[config.mk]
export PLATFORM = ihp-sg13g2
export DESIGN_NAME = tm_mul_rr_arbiter
export DESIGN_NICKNAME = d
export VERILOG_FILES = /design/src/rtl/tm_mul_rr_arbiter.sv
export SDC_FILE = /design/constraint.sdc
export NUM_CORES = 1
export LEC_CHECK = 0
export BUFFER_PORTS_ARGS = -buffer_cell sg13g2_buf_2
export CAP_MARGIN = 15
export CORE_MARGIN = 24
export CORE_UTILIZATION = 60
export DETAILED_ROUTE_END_ITERATION = 7
export GPL_TIMING_DRIVEN = 0
export PLACE_DENSITY_LB_ADDON = 0.25
export SYNTH_ARGS = -nofsm -noshare
export SYNTH_HDL_FRONTEND = slang
export SYNTH_SLANG_ARGS = --single-unit
[constraint.sdc]
create_clock -name clk -period 4.5 [get_ports clk]
set_input_delay 0.675 -clock clk [delete_from_list [all_inputs] [get_ports clk]]
set_output_delay 0.675 -clock clk [all_outputs]
set_load 0.01 [all_outputs]
[src/rtl/tm_mul_rr_arbiter.sv]
// Round-robin arbiter that shares one truncated array multiplier among N_REQ requesters.
// Latency: a grant in cycle c gives the product on rsp_* in cycle c+2, one op/cycle sustained.
// Backpressure: with rsp_ready low, S2 then S1 fill and req_ready drops; they refill in the release cycle.

module tm_trunc_mul #(
    parameter int WIDTH = 8,
    parameter int K     = 3
) (
    input  logic [WIDTH-1:0]   a,
    input  logic [WIDTH-1:0]   b,
    output logic [2*WIDTH-1:0] prod
);
    // Partial products with either index below K are never generated.
    always_comb begin
        prod = '0;
        for (int i = K; i < WIDTH; i++) begin
            for (int j = K; j < WIDTH; j++) begin
                if (a[i] && b[j]) begin
                    prod = prod + ((2*WIDTH)'(1) << (i + j));
                end
            end
        end
    end
endmodule

module tm_mul_rr_arbiter #(
    parameter int N_REQ = 4,
    parameter int WIDTH = 8,
    parameter int K     = 3,
    parameter int IDW   = 2
) (
    input  logic                   clk,
    input  logic                   rst,
    input  logic [N_REQ-1:0]       req_valid,
    output logic [N_REQ-1:0]       req_ready,
    input  logic [N_REQ*WIDTH-1:0] req_a,
    input  logic [N_REQ*WIDTH-1:0] req_b,
    output logic                   rsp_valid,
    input  logic                   rsp_ready,
    output logic [2*WIDTH-1:0]     rsp_prod,
    output logic [IDW-1:0]         rsp_id,
    output logic                   busy,
    output logic [15:0]            ops_count
);

    typedef struct packed {
        logic [IDW-1:0]   id;
        logic [WIDTH-1:0] a;
        logic [WIDTH-1:0] b;
    } s1_t;

    logic               s1_valid;
    s1_t                s1;
    logic [IDW-1:0]     rr_ptr;
    logic [IDW-1:0]     rr_next;
    logic [IDW-1:0]     gnt_id;
    logic [IDW:0]       cand;
    logic               gnt_found;
    logic               grant;
    logic               s2_load;
    logic               s1_free;
    logic [2*WIDTH-1:0] mul_prod;

    assign s2_load = s1_valid && (!rsp_valid || rsp_ready);
    assign s1_free = !s1_valid || s2_load;
    assign busy    = s1_valid || rsp_valid;

    // Circular search starting at rr_ptr; cand is one bit wider so the wrap is a single subtract.
    always_comb begin
        gnt_found = 1'b0;
        gnt_id    = '0;
        cand      = '0;
        for (int i = 0; i < N_REQ; i++) begin
            cand = {1'b0, rr_ptr} + (IDW+1)'(i);
            if (cand >= (IDW+1)'(N_REQ)) begin
                cand = cand - (IDW+1)'(N_REQ);
            end
            if (!gnt_found && req_valid[cand[IDW-1:0]]) begin
                gnt_found = 1'b1;
                gnt_id    = cand[IDW-1:0];
            end
        end
    end

    assign grant     = gnt_found && s1_free && !rst;
    assign req_ready = grant ? (N_REQ'(1) << gnt_id) : '0;
    assign rr_next   = (gnt_id == IDW'(N_REQ - 1)) ? '0 : gnt_id + IDW'(1);

    tm_trunc_mul #(
        .WIDTH (WIDTH),
        .K     (K)
    ) u_mul (
        .a    (s1.a),
        .b    (s1.b),
        .prod (mul_prod)
    );

    always_ff @(posedge clk) begin
        if (rst) begin
            s1_valid  <= 1'b0;
            s1        <= '0;
            rr_ptr    <= '0;
            rsp_valid <= 1'b0;
            rsp_prod  <= '0;
            rsp_id    <= '0;
            ops_count <= '0;
        end else begin
            if (grant) begin
                s1_valid <= 1'b1;
                s1.id    <= gnt_id;
                s1.a     <= req_a[gnt_id*WIDTH +: WIDTH];
                s1.b     <= req_b[gnt_id*WIDTH +: WIDTH];
                rr_ptr   <= rr_next;
            end else if (s2_load) begin
                s1_valid <= 1'b0;
            end

            if (s2_load) begin
                rsp_valid <= 1'b1;
                rsp_prod  <= mul_prod;
                rsp_id    <= s1.id;
            end else if (rsp_ready) begin
                rsp_valid <= 1'b0;
            end

            if (rsp_valid && rsp_ready && ops_count != 16'hFFFF) begin
                ops_count <= ops_count + 16'd1;
            end
        end
    end

endmodule

==> flow_summary.yaml, run 1 <==
yosys:
  synthTopCellsByArea: "dfrbpq_1 (30%), nor2_1 (6.1%), mux4_1 (5.3%), a21oi_1 (5.1%), xnor2_1 (5.1%)"
  synth_cells: 508
  ys_seq_elements: 44
  yosysTopAreaCellShare: 0.301
  synthXorXnorAreaFrac: 0.0769
  synth-main-ff-cell: "dfrbpq_1"
  synthSimpleGateAreaFrac: 0.298
  synthMuxAreaShare: 0.0936
  synth_most_common_cell: "nor2_1"
  synthTopCellsByCount: "nor2_1 (60), nand2_1 (45), dfrbpq_1 (44)"
  synth_compound_area_frac: 0.141
  yosys.cell_types.count: 40
  netlist_area_mm2: 0.00717
  synth_area_leader_cell: "dfrbpq_1"
  syn_area_per_cell_um2: 14.1
  synth_comb_area_leader: "simple AND/OR/NAND/NOR gates"
  ys_seq_area_frac: 0.301
  yosysWarnings: 1
sta:
  finClkSkew_ns: 0.00676
  hold_ws_ns: 0.306
  finalSetupViolations: 0
  rsz0062_at_grt: "no"
  max_freq_mhz: 316
  drv_fanout: 0
  setup_tns_ns: 0
  slew_violations: 0
  hold_viol_final: 0
  period_needed_ns: 3.16
  worstMarginPinSlew_ns: 0.318
  slew_headroom: 0.873
  period_share: 0.702
critical_path:
  worstSetupPathType: "flip-flop to flip-flop"
  start_kind: "flip-flop"
  r2r-start: "s1[5]"
  cpMaxStageDelayCell: "dfrbpq_1"
  r2r_slack_ns: 1.34
  slowest_delay_ns: 0.24
  cp_num_buf_inv: 4
  rr_worst_depth: 20
  cp-end-kind: "flip-flop"
  crit_family: "simple AND/OR/NAND/NOR gates"
  worstPathCellList: "buf_8 > buf_1 > nand2_2 > mux2_1 > a21o_1 > and2_1 > nand4_1 > and2_1 > buf_2 > and4_1 > nor4_1 > nand3b_1 > buf_2 > and4_1 > o21ai_1 > and2_2 > a221oi_1 > xor2_1 > mux2_1 > nor2b_2"
  cp.required_ns: 4.62
  r2r_end: "rsp_prod[14]"
  cp.arrival_ns: 3.28
  crit_path_max_fanout: 8
placement:
  port_buffers: 79
  gp_congestion: 0.568
  dp_hpwl_mm: 13.8
die:
  start_util: 0.622
  die_w_um: 157
  rows: 28
  die_h_um: 157
  taps: 0
  dieArea_mm2: 0.0247
  core_area_mm2: 0.0115
  pin_count: 111
clocking:
  ctsResizeCount: 0
  clkSlewWorstSetupHoldPaths_ns: 0.05
  ctsHoldBuffers: 0
  htreeDepth: 3
  cts_buffer_depth: 2
  cts_setup_buffers: 0
  clock_latency_ns: 0.23
  cts_tree: "built"
  cts_root_buf: "buf_4"
  clkSinkCount: 44
  cts_made_buffers: 9
power:
  power_frac_seq: 0.513
  ir_drop_v: 0.00184
  p_switching_uw: 314
  p_sw_frac: 0.278
  p_leak_nw: 232
  pwr-share-clk: 0.147
  p_per_area_mw_per_mm2: 133
  pwr-share-comb: 0.339
  p_int_uw: 817
  totalPowerFinal_mw: 1.13
hold_path:
  worstHoldStart: "rsp_prod[6]"
  hold_path_depth: 2
  holdCritPathClass: "flip-flop to flip-flop"
  whs_endpoint: "rsp_prod[6]"
routing:
  avgRoutedWirePerCell_um: 24.8
  drt_wl_total_mm: 16.6
  ant_nets: 0
  vias: 4085
  firstDrtPassIters: 5
  routed_via_density: 6.11
  drc: 0
  drt_iter0_drc: 324
finish:
  finalNetCount: 738
  drive_above_1_share: 0.190
  area_growth_syn_to_layout_pct: 19.1
  antenna_cells: 0
global_route:
  first_global_vias: 4021
  antenna_found_initial: 0
  gr-usage-all-layers: 0.0917
  grt_max_degree: 9
  grt_pass1_wl_mm: 26.0
  overflow: 0
run_status:
  run_status: "complete, no violations"
run:
  maxCapViolCount: 0
[worst min-delay path, stage by stage, from the launching register on]
cell	delay, ns
dfrbpq_1	0.19
nand2_1	0.04
a21oi_1	0.05
[stage by stage]
step                setup slack [ns]   util  instance area [um2]  instances
detailed placement              1.38  0.727                 8390        656
global route                    1.09  0.741                 8540        669
floorplan                       1.89      -                 7520        556
global placement                1.66  0.714                 8240        635
finish                          1.34  0.741                 8540        669
CTS                             1.36  0.741                 8540        669
[cell usage in the layout (no fill, tap or decap), drive strengths merged, types with 14 or more instances in the layout]
cell,netlist,routed
a21oi,43,43
nand2,49,49
tiehi,1,44
inv,17,21
mux2,16,16
and2,19,19
nand3,27,27
o21ai,25,25
buf,47,156
nor2,60,60
xnor2,25,25
nor3,16,16
dfrbpq,44,44
nand4,14,14
[flip-flops by register name, indices dropped and copies added (netlist names)]
signal / count
rr_ptr: 2
s1: 12
rsp_prod: 10
rsp_valid: 1
s1_valid: 1
ops_count: 16
rsp_id: 2
[final cells by class]
class | count | area [um2]
timing repair buffer | 100 | 869
clock buffer | 9 | 131
tie | 50 | 363
multi-input combinational | 398 | 4370
buffer | 47 | 539
fill | 561 | 2990
inverter | 17 | 92.5
sequential | 44 | 2160
clock inverter | 4 | 21.8
[kinds of logic after synthesis]
logic type / after synthesis
AOI/OAI and AO/OA: 96
xor gates and xnor gates: 38
buffers and inverters: 64
DFF: 44
muxes: 26
other: 2
and+or+nand+nor: 238
[layer usage]
layer | track usage | share of wire | routed length [um] | vias up
Metal5 | 0 | 0.00012 | 2 | -
Metal4 | 0.00243 | 0.046 | 761 | 2
Metal3 | 0.137 | 0.43 | 7120 | 171
Metal2 | 0.240 | 0.52 | 8670 | 1831
Metal1 | - | - | - | 2081
[power groups by stage]
stage | clock [mW] | combinational (mW) | sequential (mW)
after floorplan | 0 | 0.277 | 0.586
after global placement | 0 | 0.352 | 0.586
after detailed placement | 0 | 0.377 | 0.588
after CTS | 0.170 | 0.379 | 0.581
after global routing | 0.183 | 0.418 | 0.583
final | 0.167 | 0.384 | 0.581
[worst max path at each step]
stage           from            to  slack, ns  depth (start not counted)
2_1_floorplan  s1[4]  rsp_prod[14]       1.89                         22
3_3_place_gp   s1[6]  rsp_prod[14]       1.66                         19
3_5_place_dp   s1[6]  rsp_prod[14]       1.38                         20
4_1_cts        s1[6]  rsp_prod[14]       1.36                         20
5_1_grt        s1[6]  rsp_prod[14]       1.09                         22
6_report       s1[5]  rsp_prod[14]       1.34                         20
No activity file was read; power rests on OpenSTA's default activity.
==> inputs of run 2 (changes only) <==
--- a/config.mk
+++ b/config.mk
@@ -8,7 +8,7 @@
 export BUFFER_PORTS_ARGS = -buffer_cell sg13g2_buf_2
 export CAP_MARGIN = 15
 export CORE_MARGIN = 24
-export CORE_UTILIZATION = 60
+export CORE_UTILIZATION = 51
 export DETAILED_ROUTE_END_ITERATION = 7
 export GPL_TIMING_DRIVEN = 0
 export PLACE_DENSITY_LB_ADDON = 0.25
==> constraint.sdc (replaced) <==
create_clock -name clk -period 2.9 [get_ports clk]
set_input_delay 0.435 -clock clk [delete_from_list [all_inputs] [get_ports clk]]
set_output_delay 0.435 -clock clk [all_outputs]
set_load 0.01 [all_outputs]
==> run 2 against run 1 <==
The run now ends with negative setup slack unresolved. Count of clock-buffer cells in the layout is the same. Die area up 12%. Clock power is 51% higher. First-iteration DRC count shrank 3.1%. Setup slack got worse by 1.4 ns. Hold slack worse by 0.0089 ns. Fmax up 6.4%. Non-clock buffer count rose by 22. Sequential power up 55%. Critical path depth increased by 1. Final cell count rose by 3.3%. Sequential share of layout area fell by 0.75 points.
==> flow_summary.yaml, run 2 (synthesis gave the netlist of run 1 again) <==
sta:
  period_needed_ns: 2.97
  rsz0062_at_grt: "yes"
  worstMarginPinSlew_ns: 0.333
  drv_fanout: 0
  hold_viol_final: 0
  slew_violations: 0
  slew_headroom: 0.867
  finalSetupViolations: 2
  period_share: 1.02
  max_freq_mhz: 337
  setup_slack_ns: -0.0706
  finClkSkew_ns: 0.00180
critical_path:
  r2r_slack_ns: -0.07
  cp.required_ns: 3.01
  cp.arrival_ns: 3.08
  start_kind: "flip-flop"
  cp-end-kind: "flip-flop"
  worstSetupPathType: "flip-flop to flip-flop"
  crit_path_max_fanout: 8
clocking:
  ctsHoldBuffers: 0
  htreeDepth: 3
  cts_buffer_depth: 2
  cts_tree: "built"
  cts_root_buf: "buf_4"
  cts_made_buffers: 9
  clkSinkCount: 44
  clkSlewWorstSetupHoldPaths_ns: 0.04
  clock_latency_ns: 0.22
finish:
  num-fill-cells: 704
  reg_top3: "ops_count (16), s1 (12), rsp_prod (10)"
  area_growth_syn_to_layout_pct: 23.3
  final_common_cell: "buf_2"
  antenna_cells: 0
  regMostFlops: "ops_count"
  largest_reg_flops: 16
  drive_above_1_share: 0.220
  mostFrequentLayoutCells: "buf_2 (92), buf_1 (58), nor2_1 (58)"
  finalNetCount: 760
power:
  ir_drop_v: 0.00275
  p_per_area_mw_per_mm2: 203
  p_leak_nw: 337
  totalPowerFinal_mw: 1.80
routing:
  vias: 4112
  routed_via_density: 5.95
  firstDrtPassIters: 4
  ant_nets: 0
  drt_iter0_drc: 314
  drc: 0
  avgRoutedWirePerCell_um: 24.3
  drt_wl_total_mm: 16.8
hold_path:
  holdCritPathClass: "flip-flop to flip-flop"
die:
  dieArea_mm2: 0.0277
  taps: 0
  start_util: 0.533
  pin_count: 111
  rows: 30
  die_w_um: 167
  core_area_mm2: 0.0134
  die_h_um: 167
global_route:
  grt_max_degree: 9
  grt_pass1_wl_mm: 26.3
  antenna_found_initial: 0
  gr-usage-all-layers: 0.0799
  overflow: 0
  first_global_vias: 4121
placement:
  port_buffers: 79
  dp_hpwl_mm: 13.7
  gp_congestion: 0.570
  pre_cts_ws_ns: -0.223
run_status:
  run_status: "finished, violations left"
  violations: "negative setup slack"
run:
  maxCapViolCount: 0
==> run 2: cell types whose count changed in the layout (fill, tap and decap cells not counted), moves of 3 or more <==
cell / previous run / this run
buf_1: 44 / 58
buf_2: 88 / 92
dfrbpq_1: 44 / 39
and2_1: 17 / 14
dfrbpq_2: 0 / 5
and2_2: 2 / 5
==> run 2: where the power goes <==
part	internal, mW	switching (mW)	total (mW)
Clock	0.118	0.133	0.252
Sequential	0.882	0.0207	0.903
Combinational	0.308	0.337	0.644
Total	1.31	0.491	1.80
==> run 2: layout make-up <==
type,count,area [um2],area share
tie cells,50,363,0.0411
repair buffers,125,1140,0.130
multi-input cells,398,4410,0.499
inverters,17,94.3,0.0107
clock buffers,9,131,0.0148
clock inverters,4,21.8,0.00246
plain buffers,44,508,0.0575
flip-flops and latches,44,2160,0.245
==> run 2: metal layers <==
layer   vias to the layer above  wire (um)  global-route usage  share of wire
Metal5                        -          0                   0              0
Metal3                      138       7410               0.122           0.44
Metal2                     1839       8580               0.205           0.51
Metal1                     2135          -                   -              -
Metal4                        0        774             0.00176          0.046
==> run 2: what timing repair did <==
item	in CTS	in global routing
pin swaps	21	31
setup buffers	13	12
setup endpoints to repair	2	4
resized for setup	19	16
==> run 2: final timing paths <==
| kind | from | end | depth (start not counted) |
|---|---|---|---|
| worst min-delay path | rsp_prod[6] | rsp_prod[6] | 2 |
| worst min register to register | rsp_prod[6] | rsp_prod[6] | 2 |
| worst max-delay path | s1[3] | rsp_prod[14] | 21 |
| worst max register to register | s1[3] | rsp_prod[14] | 21 |
==> run 2: stage by stage <==
step / utilization / hold slack [ns] / TNS [ns] / cells / area [um2]
after floorplan: - / 0.270 / 0 / 556 / 7520
after global placement: 0.613 / 0.281 / 0 / 635 / 8240
after detailed placement: 0.624 / 0.289 / -0.296 / 656 / 8390
after CTS: 0.647 / 0.304 / 0 / 681 / 8700
after global routing: 0.657 / 0.323 / -0.777 / 691 / 8840
final: 0.657 / 0.297 / -0.0944 / 691 / 8840
==> run 2: worst max-delay path: stages, from the launching register on <==
cell and delay, ns:
dfrbpq_2 0.20, buf_4 0.10, buf_8 0.08, or2_1 0.07
buf_2 0.09, nand3_1 0.12, nand2b_1 0.13, a221oi_1 0.20
a221oi_1 0.14, o21ai_1 0.13, buf_4 0.14, a22oi_1 0.10
buf_1 0.10, nor3_2 0.15, a21o_1 0.12, and4_1 0.18
o21ai_1 0.09, and2_2 0.12, a221oi_1 0.17, xor2_1 0.15
mux2_1 0.18, nor2b_2 0.08
==> inputs of run 3 (changes only) <==
--- a/config.mk
+++ b/config.mk
@@ -7,6 +7,7 @@
 export LEC_CHECK = 0
 export BUFFER_PORTS_ARGS = -buffer_cell sg13g2_buf_2
 export CAP_MARGIN = 15
+export CORE_ASPECT_RATIO = 1.25
 export CORE_MARGIN = 24
 export CORE_UTILIZATION = 51
 export DETAILED_ROUTE_END_ITERATION = 7
==> run 3 against run 2 <==
The run still ends with negative setup slack unresolved. Setup slack gained 0.062 ns. Count of clock-buffer cells in the layout is the same. Hold slack gained 0.013 ns. Register-to-register slack gained 0.06 ns. Non-clock buffer count grew 28. Design area grew 3.3%. Sequential share of layout area shrank 0.79 points. Global-route usage grew 0.62 points. Total power grew 2.7%. Critical path depth grew 2. Largest cell class unchanged.
==> flow_summary.yaml, run 3 (synthesis gave the netlist of run 1 again) <==
run_status:
  run_status: "finished, violations left"
  violations: "negative setup slack"
clocking:
  cts_tree: "built"
  cts_root_buf: "buf_4"
  clkSinkCount: 44
  htreeDepth: 3
  cts_buffer_depth: 2
  cts_made_buffers: 9
  clkSlewWorstSetupHoldPaths_ns: 0.05
  clock_latency_ns: 0.23
placement:
  placed_cells: 656
  port_buffers: 79
  dp_hpwl_mm: 14.2
  gp_congestion: 0.587
run:
  maxCapViolCount: 0
power:
  pwr-share-clk: 0.139
  p_int_mw: 1.32
  pwr-share-comb: 0.372
  power_frac_seq: 0.489
  p_switching_uw: 523
  p_sw_frac: 0.283
  p_per_area_mw_per_mm2: 202
  p_leak_nw: 323
  ir_drop_v: 0.00228
  totalPowerFinal_mw: 1.85
global_route:
  metal4_usage: 0.00209
  grt_busiest_layer: "Metal2"
  overflow: 0
  first_global_vias: 4136
  antenna_found_initial: 0
  grt_max_degree: 9
  grt_pass1_wl_mm: 27.8
  gr-usage-all-layers: 0.0861
  grtUsagemetal2: 0.237
  use_metal3: 0.118
sta:
  rsz0062_at_grt: "yes"
  finalSetupViolations: 1
  period_share: 1.00
  max_freq_mhz: 344
  slew_violations: 0
  worstMarginPinSlew_ns: 0.330
  hold_viol_final: 0
  drv_fanout: 0
  finClkSkew_ns: 0.00416
  setup_slack_ns: -0.00835
  hold_ws_ns: 0.310
  period_needed_ns: 2.91
  slew_headroom: 0.868
critical_path:
  worstSetupPathType: "flip-flop to flip-flop"
  r2r_slack_ns: -0.008
  cp_common_cell: "a221oi_1"
  cp.required_ns: 3.02
  start_kind: "flip-flop"
  crit_family: "compound AO/OA/AOI/OAI gates"
  cp.arrival_ns: 3.03
  crit_path_max_fanout: 7
  slowest_delay_ns: 0.21
  cp_num_buf_inv: 8
  worstPathCellList: "buf_8 > buf_16 > nor2_2 > a221oi_1 > or2_1 > buf_8 > a21oi_2 > buf_2 > o21ai_1 > buf_4 > a221oi_1 > buf_1 > nor3_2 > xnor2_1 > buf_1 > xnor2_1 > a21o_1 > a21o_1 > a221oi_1 > buf_2 > o21ai_1 > mux2_1 > nor2b_2"
  cp-end-kind: "flip-flop"
  cpMaxStageDelayCell: "dfrbpq_2"
finish:
  mostFrequentLayoutCells: "buf_2 (95), buf_1 (80), nor2_1 (57)"
  drive_above_1_share: 0.228
  finalNetCount: 788
  regMostFlops: "ops_count"
  reg_top3: "ops_count (16), s1 (12), rsp_prod (10)"
  largest_reg_flops: 16
  antenna_cells: 0
  final_common_cell: "buf_2"
  area_growth_syn_to_layout_pct: 27.4
  fin_cells: 719
routing:
  avgRoutedWirePerCell_um: 25.4
  vias: 4393
  drt_iter0_drc: 407
  firstDrtPassIters: 5
  routed_via_density: 6.11
  ant_nets: 0
  drc: 0
  drt_wl_total_mm: 18.3
die:
  dieArea_mm2: 0.0278
  pin_count: 111
  die_h_um: 181
  taps: 0
  rows: 34
  core_area_mm2: 0.0136
  start_util: 0.528
  die_w_um: 154
hold_path:
  holdCritPathClass: "flip-flop to flip-flop"
[run 3: final cells by class]
type                            count  area [um2]
Buffer                             43         490
Clock buffer                        9         131
Clock inverter                      4        21.8
Fill cell                         726        4440
Inverter                           17        92.5
Multi-Input combinational cell    398        4480
Sequential cell                    44        2160
Tie cell                           50         363
Timing Repair Buffer              154        1390
[run 3: what timing repair did]
item	4_1_cts	5_1_grt
cloned	0	0
setup buffers	30	25
hold buffers	0	0
pin swaps	26	39
resized for setup	20	25
setup endpoints to repair	4	4
[run 3: path summary, 6_finish.rpt]
check | end | start | cells after the start
min | rsp_prod[11] | rsp_prod[11] | 2
min reg2reg | rsp_prod[11] | rsp_prod[11] | 2
max | rsp_prod[14] | s1[6] | 23
max reg2reg | rsp_prod[14] | s1[6] | 23
[run 3: tightest hold or removal path, delay by kind of cell, from the launching register on]
| family | cells | cell delay [ns] |
|---|---|---|
| flops | 1 | 0.18 |
| compound gates | 1 | 0.06 |
| simple gates | 1 | 0.03 |
[run 3: power groups by stage]
stage	sequential (mW)	combinational (mW)	clock, mW
3_3_place_gp	0.910	0.556	0
4_1_cts	0.902	0.629	0.262
6_report	0.903	0.687	0.257
2_1_floorplan	0.910	0.431	0
5_1_grt	0.906	0.744	0.288
3_5_place_dp	0.911	0.590	0
[run 3: stage by stage]
step / setup TNS [ns] / instance area, um2 / util / worst slack [ns]
4_1_cts: 0 / 8860 / 0.653 / 0.00446
3_5_place_dp: -0.442 / 8390 / 0.618 / -0.275
6_report: -0.00835 / 9130 / 0.673 / -0.00835
5_1_grt: -0.482 / 9130 / 0.673 / -0.196
3_3_place_gp: 0 / 8240 / 0.607 / 0.0604
2_1_floorplan: 0 / 7520 / - / 0.288
[run 3: metal layers]
layer	vias up	wire (um)	share of wire
Metal1	2187	-	-
Metal2	1990	10000	0.55
Metal3	212	7110	0.39
Metal4	4	1140	0.062
Metal5	-	6	0.00033
